<file path="config.mk">
export PLATFORM = ihp-sg13g2
export DESIGN_NAME = nibble_seq_adder
export DESIGN_NICKNAME = d
export VERILOG_FILES = /design/src/rtl/nibble_adder_pkg.sv /design/src/rtl/par_4bit_add.sv /design/src/rtl/nibble_seq_adder.sv
export SDC_FILE = /design/constraint.sdc
export NUM_CORES = 1
export LEC_CHECK = 0
export BUFFER_PORTS_ARGS = -buffer_cell sg13g2_buf_2
export CAP_MARGIN = 20
export CORE_MARGIN = 25
export CORE_UTILIZATION = 35
export CTS_CLUSTER_DIAMETER = 150
export DETAILED_ROUTE_END_ITERATION = 7
export GPL_ROUTABILITY_DRIVEN = 1
export SLEW_MARGIN = 40
export SYNTH_ARGS = -nofsm -noshare
export SYNTH_HDL_FRONTEND = slang
export SYNTH_HIERARCHICAL = 1
export SYNTH_SLANG_ARGS = --single-unit
</file>
<file path="constraint.sdc">
create_clock -name clk -period 3.6 [get_ports clk]
set_input_delay 0 -clock clk [delete_from_list [all_inputs] [get_ports clk]]
set_output_delay 0 -clock clk [all_outputs]
set_load 0.005 [all_outputs]
</file>
<file path="src/rtl/nibble_adder_pkg.sv">
// nibble_adder_pkg: shared state encodings and slice width for the sequential nibble adder
package nibble_adder_pkg;
   typedef enum logic [1:0] {IDLE = 2'd0, RUN = 2'd1, DONE = 2'd2} state_t;
   localparam int NIB_BITS = 4;
endpackage

</file>
<file path="src/rtl/par_4bit_add.sv">
// par_4bit_add: 4-bit parallel adder slice with carry in and carry out
module par_4bit_add (
   input  logic [3:0] a,
   input  logic [3:0] b,
   input  logic       cin,
   output logic [3:0] sum,
   output logic       cout
);
   assign {cout, sum} = 5'(a) + 5'(b) + 5'(cin);
endmodule

</file>
<file path="src/rtl/nibble_seq_adder.sv">
// nibble_seq_adder: WIDTH-bit adder that processes one nibble per clock, LSB first
module nibble_seq_adder
   import nibble_adder_pkg::*;
#(
   parameter int WIDTH = 16
) (
   input  logic             clk,
   input  logic             rst,
   input  logic             start,
   input  logic [WIDTH-1:0] a,
   input  logic [WIDTH-1:0] b,
   input  logic             cin,
   output logic             busy,
   output logic             done,
   output logic [WIDTH-1:0] sum,
   output logic             cout
);
   localparam int NIB = WIDTH / NIB_BITS;
   localparam int IW  = NIB > 1 ? $clog2(NIB) : 1;
   state_t state, nxt;
   logic [WIDTH-1:0] ra, rb, acc, acc_nxt, sa, sb;
   logic [IW-1:0] idx;
   logic [NIB_BITS-1:0] s_sum;
   logic carry, s_cout, last, accept;
   assign sa     = ra >> (NIB_BITS * idx);
   assign sb     = rb >> (NIB_BITS * idx);
   assign last   = idx == IW'(NIB - 1);
   assign accept = start && (state == IDLE || state == DONE);
   assign busy   = state == RUN;
   assign done   = state == DONE;
   par_4bit_add u_slice (
      .a   (sa[NIB_BITS-1:0]),
      .b   (sb[NIB_BITS-1:0]),
      .cin (carry),
      .sum (s_sum),
      .cout(s_cout)
   );
   // accumulator with the current slice result merged in, so the final edge can publish it directly
   always_comb begin
      acc_nxt = acc;
      acc_nxt[NIB_BITS*idx +: NIB_BITS] = s_sum;
   end
   always_comb begin
      nxt = accept ? RUN : (state == RUN ? (last ? DONE : RUN) : IDLE);
   end
   always_ff @(posedge clk or posedge rst) begin
      if (rst) state <= IDLE;
      else     state <= nxt;
   end
   always_ff @(posedge clk or posedge rst) begin
      if (rst) begin
         ra    <= '0;
         rb    <= '0;
         carry <= 1'b0;
         idx   <= '0;
         acc   <= '0;
         sum   <= '0;
         cout  <= 1'b0;
      end else if (accept) begin
         ra    <= a;
         rb    <= b;
         carry <= cin;
         idx   <= '0;
         acc   <= '0;
      end else if (state == RUN) begin
         acc   <= acc_nxt;
         carry <= s_cout;
         idx   <= last ? '0 : idx + 1'b1;
         if (last) begin
            sum  <= acc_nxt;
            cout <= s_cout;
         end
      end
   end
endmodule
</file>
Yosys cells after proc, flatten, opt, wreduce, memory -nomap -nowiden
Cells that the tools add are included.
{"block": "op_classes", "n_mux": 11, "addsub": 4, "reduce_logical": 5, "n_bitwise": 1, "shift": 4, "eq_ne": 3}
{"op": "$neg A4 Y34", "count": 1}
{"op": "$shift A4 B34 Y16 const A", "count": 1}
{"op": "$shiftx A4 B34 Y16", "count": 1}
{"op": "$mux W16", "count": 2}
{"op": "$shr A16 B4 Y4", "count": 2}
{"op": "$bwmux W16", "count": 1}
{"op": "$mux W2", "count": 6}
{"op": "$add A4 B4 Y5", "count": 1}
{"op": "$add A5 B1 Y5", "count": 1}
{"op": "$eq A2 B2 Y1 const B", "count": 2}
{"op": "$reduce_and A3 Y1", "count": 1}
{"op": "$add A2 B1 Y2 const B", "count": 1}
{"op": "$eq A2 B1 Y1 const B", "count": 1}
{"op": "$logic_not A2 Y1", "count": 1}
{"op": "$mux W1", "count": 2}
{"op": "$reduce_bool A2 Y1", "count": 1}
{"op": "$logic_and A1 B1 Y1", "count": 1}
{"op": "$logic_or A1 B1 Y1", "count": 1}
{"op": "$not A1 Y1", "count": 1}
{"block": "totals", "ff_bits": 70, "input_bits": 36}

Depth between registers and ports, before layout
Gate-level depths: netlist of run 1.
{"block": "logic_depth", "ltp_word": 7, "depth_mapped": 8}

Hierarchy
The synthesis of run 1 kept the hierarchy.
{"mod": "nibble_seq_adder", "instances": 1, "area_per_inst_um2": 5096.6, "cells_per_inst": 179, "seq_area_each_um2": 3233.3}
{"mod": "par_4bit_add", "instances": 1, "area_per_inst_um2": 243.1, "cells_per_inst": 21, "seq_area_each_um2": 0.0}

Least setup slack after synthesis of run 1
No wires, ideal clock.
{"block": "synth_path", "kind": "register -> register", "startpoint": "register idx[0]", "endpoint": "register acc[3]", "setup_time_ps": 118, "path_buffers": 1, "stages_incl_launch_ff": 8, "required_time_ps": 3482, "arrival_ps": 1217, "path_slack_ps": 2265, "period_less_slack_ps": 1335, "cell_sequence": "dfrbpq_1 > buf_2 > mux4_1 > nor2_2 > nor3_2 > o21ai_1 > xnor2_1 > mux2_1"}
{"block": "synth_between", "elab_chain_cells": 7, "elab_cells_between_ends": 10, "classes_between": "3 x add/sub; 4 x shift; 3 x mux"}
{"item": "from (decl)", "line_no": "nibble_seq_adder.sv:22", "rtl": "logic [IW-1:0] idx;"}
{"item": "from (signal assigned)", "line_no": "nibble_seq_adder.sv:68", "rtl": "idx <= last ? '0 : idx + 1'b1;"}
{"item": "$shr A16 B4 Y4", "line_no": "nibble_seq_adder.sv:25", "rtl": "assign sa = ra >> (NIB_BITS * idx);"}
{"item": "net sa[0]", "line_no": "nibble_seq_adder.sv:21", "rtl": "logic [WIDTH-1:0] ra, rb, acc, acc_nxt, sa, sb;"}
{"item": "$add A4 B4 Y5", "line_no": "par_4bit_add.sv:9", "rtl": "assign {cout, sum} = 5'(a) + 5'(b) + 5'(cin);"}
{"item": "$add A5 B1 Y5", "line_no": "par_4bit_add.sv:9"}
{"item": "net s_sum[3]", "line_no": "nibble_seq_adder.sv:23", "rtl": "logic [NIB_BITS-1:0] s_sum;"}
{"item": "$shiftx A4 B34 Y16", "line_no": "nibble_seq_adder.sv:41", "rtl": "acc_nxt[NIB_BITS*idx +: NIB_BITS] = s_sum;"}
{"item": "$bwmux W16", "line_no": "nibble_seq_adder.sv:41"}
{"item": "$mux W16", "line_no": "nibble_seq_adder.sv:65", "rtl": "end else if (state == RUN) begin"}
{"item": "$mux W16", "line_no": "nibble_seq_adder.sv:59", "rtl": "end else if (accept) begin"}
{"item": "to (signal assigned)", "line_no": "nibble_seq_adder.sv:66", "rtl": "acc <= acc_nxt;"}
{"item": "to (decl)", "line_no": "nibble_seq_adder.sv:21"}
The timed path passes the listed nets, and every way through them passes these cells. The select of a mux whose other input is x is not followed.
A chain may end at the register's enable or synchronous reset.

Final worst setup path of run 1
{"block": "layout_path", "startpoint": "register idx[0]", "endpoint": "register acc[3]"}
{"block": "layout_between", "elab_chain_cells": 7, "elab_cells_between_ends": 10, "classes_between": "3 x add/sub; 4 x shift; 3 x mux"}
{"item": "$shr A16 B4 Y4", "line_no": "nibble_seq_adder.sv:26", "rtl": "assign sb = rb >> (NIB_BITS * idx);"}
{"item": "net sb[1]", "line_no": "nibble_seq_adder.sv:21"}
{"item": "$add A4 B4 Y5", "line_no": "par_4bit_add.sv:9"}
{"item": "$add A5 B1 Y5", "line_no": "par_4bit_add.sv:9"}
{"item": "net s_sum[3]", "line_no": "nibble_seq_adder.sv:23"}
{"item": "$shiftx A4 B34 Y16", "line_no": "nibble_seq_adder.sv:41"}
{"item": "$bwmux W16", "line_no": "nibble_seq_adder.sv:41"}
{"item": "$mux W16", "line_no": "nibble_seq_adder.sv:65"}
{"item": "$mux W16", "line_no": "nibble_seq_adder.sv:59"}
The timed path passes the listed nets, and every way through them passes these cells. The select of a mux whose other input is x is not followed.

==> metrics.csv, run 1 <==
stage;metric;value;unit
run_status;outcome;complete, but fails checks;
run_status;violations;max-fanout violations;
sta;drv_fanout;1;
power_and_ir_drop;p_sw_share;24.7;%
clocking;ctsResizeCount;0;
global_route;grt-ovfl-total;0;
floorplanning;core_area;14900;sq um
routing;dr_total_vias;1830;
sta;fin_crit_sh;47.5;%
power_and_ir_drop;seqPwrFrac;50.3;%
sta;hold_viol_final;0;
synthesis;yosysUniqueCellTypes;25;
sta;fmax;0.585;GHz
sta;maxSlewViolCount;0;
layout;fillCellCount;826;
clocking;root_buffer;buf_4;
synthesis;netlist_area;5340;sq um
setup_path;cp-start-kind;register;
power_and_ir_drop;p_int;2.39;mW
routing;final_antenna_net_count;0;
floorplanning;die_y;174;um
synthesis;synth_cells;200;
placement;gp_congestion;0.507;
layout;final_cell_count_no_fill;327;
routing;wl_per_cell;28.5;um
synthesis;ys.flop_type;dfrbpq_1;
clocking;clk_pin_slew;30;ps
synthesis;synth_fp_nets;236;
floorplanning;taps;0;
setup_path;cp.arrival;1930;ps
routing;route.final.wire_length;9320;um
floorplanning;die-area;30100;sq um
setup_path;end_kind;register;
worst_hold_path;holdCritPathClass;in2reg;
synthesis;ys_warn_count;4;
power_and_ir_drop;switching_power;783;uW
routing;drt_iter0_markers;70;
clocking;clk_latency;340;ps
global_route;grt_max_degree;17;
synthesis;seq_area_frac_synth;60.6;%
sta;rsz0062_at_grt;no;
power_and_ir_drop;worst_ir_drop_vdd;3.58;mV
global_route;grt_pass1_wl;14500;um
routing;route.detailed.drc;0;
synthesis;syn_avg_cell_area;26.7;sq um
routing;first_pass_iters;4;
global_route;grt.total_usage;4.39;%
power_and_ir_drop;clkPwrFrac;17.7;%
placement;portBuffers;54;
placement;post-place-cells;262;
clocking;htreeDepth;4;
synthesis;synth_area_leaders;dfrbpq_1, mux2_1, mux4_1, and2_1, xnor2_1;
sta;tns;0;ps
floorplanning;ios;55;
routing;viasPerCell;5.60;
sta;slew_headroom;87.5;%
clocking;cts_max_path_buffers;2;
clocking;cts_tree;done;
global_route;grt_pass1_vias;2099;
sta;setup_viol;0;
layout;fin_nets;351;
sta;worst_slew_pin_slew;313;ps
sta;fin_ws;1890;ps
setup_path;crit_path_max_fanout;7;
synthesis;synth_comb_area_leader;multiplexers;
synthesis;yosysMostFrequentCell;dfrbpq_1;
power_and_ir_drop;p_leak;557;nW
sta;min_period;1710;ps
worst_hold_path;hold_depth;4;
synthesis;synth.area.mux_share;26.4;%
layout;drive_above_1_share;23.9;%
synthesis;synth_top_area_share;60.6;%
clocking;numCtsBuffers;17;
layout;area_growth;28.3;%
clocking;cts.sinks;66;
sta;finClkSkew;3.30;ps
floorplanning;die_x;174;um
synthesis;synth_xor_area_share;2.17;%
layout;num_antenna_cells;0;
placement;dp_hpwl;7150;um
floorplanning;initial_core_util;35.9;%
setup_path;crit_type;reg2reg;
placement;dp_slack;1890;ps
setup_path;rr_worst_depth;7;
flow_run;cap_violations;0;
synthesis;ys_seq_elements;66;
floorplanning;num_rows;32;
synthesis;synthSimpleGateAreaFrac;6.05;%
setup_path;cp_data_required_time;3820;ps
synthesis;synth_top_area_cell;dfrbpq_1;
power_and_ir_drop;p_per_area;463;nW/um^2
global_route;antenna_found_initial;0;
synthesis;synth_compound_area_share;1.53;%
synthesis;synthTopCellsByCount;dfrbpq_1, mux2_1, and2_1, mux4_1;
power_and_ir_drop;power.share.combinational;32.0;%
-- what timing repair did --
action | CTS | global route
endpoints found under the hold margin | 35 | 0
hold buffers | 34 | 0
setup buffers | 0 | 0
-- state kept, by name (all words and copies together), names as in the netlist --
name	flops
acc	12
idx	2
rb	16
carry	1
ra	16
cout	1
state	2
sum	16
-- cell type report --
type                       instances  area (sq um)  share of cell area [%]
sequential                        66          3230                    47.2
clock inverter                    14          76.2                    1.11
multi-input combinational        118          1930                    28.2
inverter                           4          27.2                   0.397
clock buffer                      17           392                    5.72
timing repair buffer             108          1190                    17.4
-- final timing paths --
kind	slack [ps]	to	start
min reg2reg	320	sum[5]	acc[5]
min in group asynchronous	300	sum[0]	rst
max	1890	acc[3]	idx[0]
min	50	carry	start
max reg2reg	1890	acc[3]	idx[0]
max in group asynchronous	2310	ra[3]	rst
-- critical path, cell delays in order, from the launching register on --
cell,delay (ps)
dfrbpq_1,280
buf_1,320
mux4_1,370
a22oi_1,110
inv_1,50
o21ai_1,150
xnor2_1,190
mux2_1,140
-- cell families after synthesis --
group                     after synthesis
DFF                                    66
muxes                                  69
buffers and inverters                  16
xor gates and xnor gates                8
AOI/OAI and AO/OA                       8
and+or+nand+nor                        33
-- per-stage QoR --
step	util [%]	instance area, sq um	total power [mW]	hold slack (ps)
3_3_place_gp	39.2	5830	2.61	188
2_1_floorplan	-	5340	2.36	123
5_1_grt	46.1	6850	3.36	40.5
6_report	46.1	6850	3.17	52.5
3_5_place_dp	39.2	5830	2.62	190
4_1_cts	46.1	6850	3.21	41.6
-- power by group through the flow --
| stage | registers, mW | clock network [mW] | logic [mW] |
|---|---|---|---|
| after floorplan | 1.56 | 0 | 0.803 |
| after global placement | 1.62 | 0 | 0.990 |
| after detailed placement | 1.61 | 0 | 1.01 |
| after CTS | 1.60 | 0.573 | 1.04 |
| after global routing | 1.63 | 0.610 | 1.12 |
| final | 1.60 | 0.562 | 1.01 |
-- routing by layer --
layer | global-route usage, % | up-vias | wire length, um
Metal2 | 10.6 | 818 | 5050
Metal3 | 7.32 | 4 | 4260
Metal4 | 0 | 0 | 6
Metal1 | - | 1008 | -
Metal5 | 0 | - | 0
-- layout by cell type (no fill, tap or decap), drive strengths merged, types with 4 or more instances in the layout --
| cell type | netlist | routed |
|---|---|---|
| xnor2 | 6 | 6 |
| nand3 | 4 | 4 |
| dfrbpq | 66 | 66 |
| and2 | 14 | 14 |
| dlygate4sd3 | 0 | 34 |
| inv | 4 | 18 |
| mux2 | 61 | 61 |
| buf | 12 | 91 |
| mux4 | 8 | 8 |
| nor2 | 4 | 4 |
(Power assumes the default switching activity.)
==> run 2, diff against run 1 <==
==> constraint.sdc (replaced) <==
create_clock -name clk -period 1.6 [get_ports clk]
set_input_delay 0 -clock clk [delete_from_list [all_inputs] [get_ports clk]]
set_output_delay 0 -clock clk [all_outputs]
set_load 0.005 [all_outputs]
==> run 2 against run 1 <==
The run still ends with max-fanout violations unresolved. Cell area grew 0.61%. Die area is the same. Maximum frequency grew 21%. Global-route usage is essentially flat. Clock skew grew 3.3 ps. Power grew 130%. Largest power group unchanged. Critical path depth is the same. Combinational power grew 130%. Non-clock buffer count grew 1. Sequential power grew 120%.
==> metrics.csv, run 2 (same netlist as run 1, synthesis figures left out) <==
stage;metric;value;unit;change
setup_path;cp_slowest_cell;mux4_1;;
clocking;cts_tree;done;;
placement;portBuffers;54;;unchanged
global_route;grt_pass1_wl;14800;um;+1.8%
power_and_ir_drop;switching_power;1.76;mW;+120%
power_and_ir_drop;worst_ir_drop_vdd;7.09;mV;+98%
clocking;numCtsBuffers;17;;unchanged
layout;area_growth;29.1;%;
global_route;grt_max_degree;17;;unchanged
layout;design_area;6890;sq um;+0.61%
routing;drt_iter0_markers;89;;+27%
clocking;root_buffer;buf_4;;
sta;fin_crit_sh;88.4;%;+41 points
clocking;cts.sinks;66;;unchanged
routing;viasPerCell;5.68;;+1.5%
sta;drv_fanout;1;;unchanged
power_and_ir_drop;p_per_area;1040;nW/um^2;+120%
sta;worst_slew_pin_slew;350;ps;+36.8 ps
floorplanning;taps;0;;unchanged
sta;tns;0;ps;unchanged
sta;maxSlewViolCount;0;;unchanged
routing;final_antenna_net_count;0;;unchanged
sta;slew_headroom;86.0;%;-1.5 points
layout;final_cell_count_no_fill;328;;+0.31%
floorplanning;initial_core_util;35.9;%;unchanged
power_and_ir_drop;seqPwrFrac;50.0;%;-0.3 points
sta;finClkSkew;6.58;ps;+3.28 ps
placement;gp_congestion;0.499;;-1.7%
routing;route.final.wire_length;9450;um;+1.3%
setup_path;path_cells;buf_4 -> mux4_1 -> a22oi_1 -> inv_1 -> o21ai_1 -> xnor2_1 -> mux2_1;;
clocking;clk_latency;330;ps;about the same
power_and_ir_drop;p_sw_share;24.5;%;-0.16 points
global_route;antenna_found_initial;0;;unchanged
routing;first_pass_iters;4;;unchanged
clocking;cts_max_path_buffers;2;;unchanged
floorplanning;core_area;14900;sq um;unchanged
power_and_ir_drop;power.share.combinational;32.6;%;+0.6 points
placement;dp_hpwl;7240;um;+1.3%
sta;setup_viol;0;;unchanged
floorplanning;die_x;174;um;unchanged
layout;fillCellCount;830;;+0.48%
setup_path;cpPeakStageDelay;320;ps;-50 ps
setup_path;cp_data_required_time;1810;ps;-2010 ps
global_route;grt-ovfl-total;0;;unchanged
flow_run;cap_violations;0;;unchanged
layout;num_antenna_cells;0;;unchanged
clocking;htreeDepth;4;;unchanged
power_and_ir_drop;p_int;5.41;mW;+130%
run_status;violations;max-fanout violations;;
layout;drive_above_1_share;25.3;%;+1.5 points
routing;wl_per_cell;28.8;um;+1.0%
placement;post-place-cells;264;;+0.76%
floorplanning;num_rows;32;;unchanged
floorplanning;die_y;174;um;unchanged
global_route;grt_pass1_vias;2167;;+3.2%
setup_path;crit_type;reg2reg;;
sta;min_period;1410;ps;-297 ps
setup_path;cp-start-kind;register;;
routing;dr_total_vias;1864;;+1.9%
routing;route.detailed.drc;0;;unchanged
power_and_ir_drop;p_leak;554;nW;-0.51%
power_and_ir_drop;clkPwrFrac;17.4;%;-0.3 points
layout;layout_common_cells;dfrbpq_1, mux2_1, buf_2;;
run_status;outcome;complete, but fails checks;;
setup_path;end_kind;register;;
layout;layout_commonest_cell;dfrbpq_1;;
setup_path;cp.arrival;1620;ps;-310 ps
sta;fmax;0.707;GHz;+21%
placement;place_area;5890;sq um;+1.0%
floorplanning;die-area;30100;sq um;unchanged
layout;reg_top3;ra x16, rb x16, sum x16;;
layout;fin_nets;352;;+0.28%
clocking;clk_pin_slew;30;ps;about the same
setup_path;crit_path_max_fanout;8;;+1
sta;hold_viol_final;0;;unchanged
setup_path;rr_worst_depth;7;;unchanged
sta;rsz0062_at_grt;no;;
global_route;grt.total_usage;4.42;%;+0.035 points
floorplanning;ios;55;;unchanged
worst_hold_path;holdCritPathClass;in2async;;
[run 2: changes by cell type in the layout (fill, tap and decap cells not counted), sizes merged]
| cell | before | now |
|---|---|---|
| dlygate4sd3 | 34 | 33 |
| buf | 91 | 93 |
[run 2: final cells by class]
cell class | count | area [sq um] | area share [%]
Clock buffer | 17 | 392 | 5.69
Clock inverter | 14 | 76.2 | 1.11
Inverter | 4 | 27.2 | 0.395
Multi-Input combinational cell | 118 | 1930 | 28.0
Sequential cell | 66 | 3230 | 46.9
Timing Repair Buffer | 109 | 1230 | 17.9
[run 2: path summary, 6_finish.rpt]
check                       start       to  slack (ps)
max                        idx[0]   acc[3]         190
min                           rst   acc[8]           3
max reg2reg                idx[0]   acc[3]         190
min reg2reg                sum[4]   sum[4]         310
max in group asynchronous     rst  sum[13]        1140
min in group clk            start    carry          60
[run 2: power groups by stage]
stage | registers, mW | clock network, mW | logic (mW)
floorplan | 3.51 | 0 | 1.81
global placement | 3.62 | 0 | 2.28
detailed placement | 3.63 | 0 | 2.32
CTS | 3.61 | 1.27 | 2.38
global route | 3.67 | 1.34 | 2.58
finish | 3.58 | 1.24 | 2.34
[run 2: timing repair]
action	4_1_cts	5_1_grt
hold buffers	33	0
resized for setup	0	0
endpoints found under the hold margin	33	0
setup buffers	0	0
[run 2: layer usage]
metal / vias to the layer above / wire, um / track usage (%)
Metal2: 831 / 5040 / 10.3
Metal4: 0 / 83 / 0.102
Metal1: 1017 / - / -
Metal5: - / 0 / 0
Metal3: 16 / 4320 / 7.58
[run 2: critical path: cells and delay by family (launching register included)]
| family | cells | cell delay, ps |
|---|---|---|
| buffers and inverters | 2 | 190 |
| xor gates and xnor gates | 1 | 200 |
| AOI/OAI and AO/OA | 2 | 250 |
| muxes | 2 | 480 |
| DFF | 1 | 170 |
[run 2: metrics by stage]
stage                     power (mW)  hold WS, ps  utilization [%]  worst slack [ps]
after floorplan                 5.31          123                -               238
after global placement          5.90          190             39.6               244
after detailed placement        5.95          190             39.6               197
after CTS                       7.26         4.96             46.4               184
after global routing            7.59         2.13             46.4              91.2
final                           7.17         2.56             46.4               186
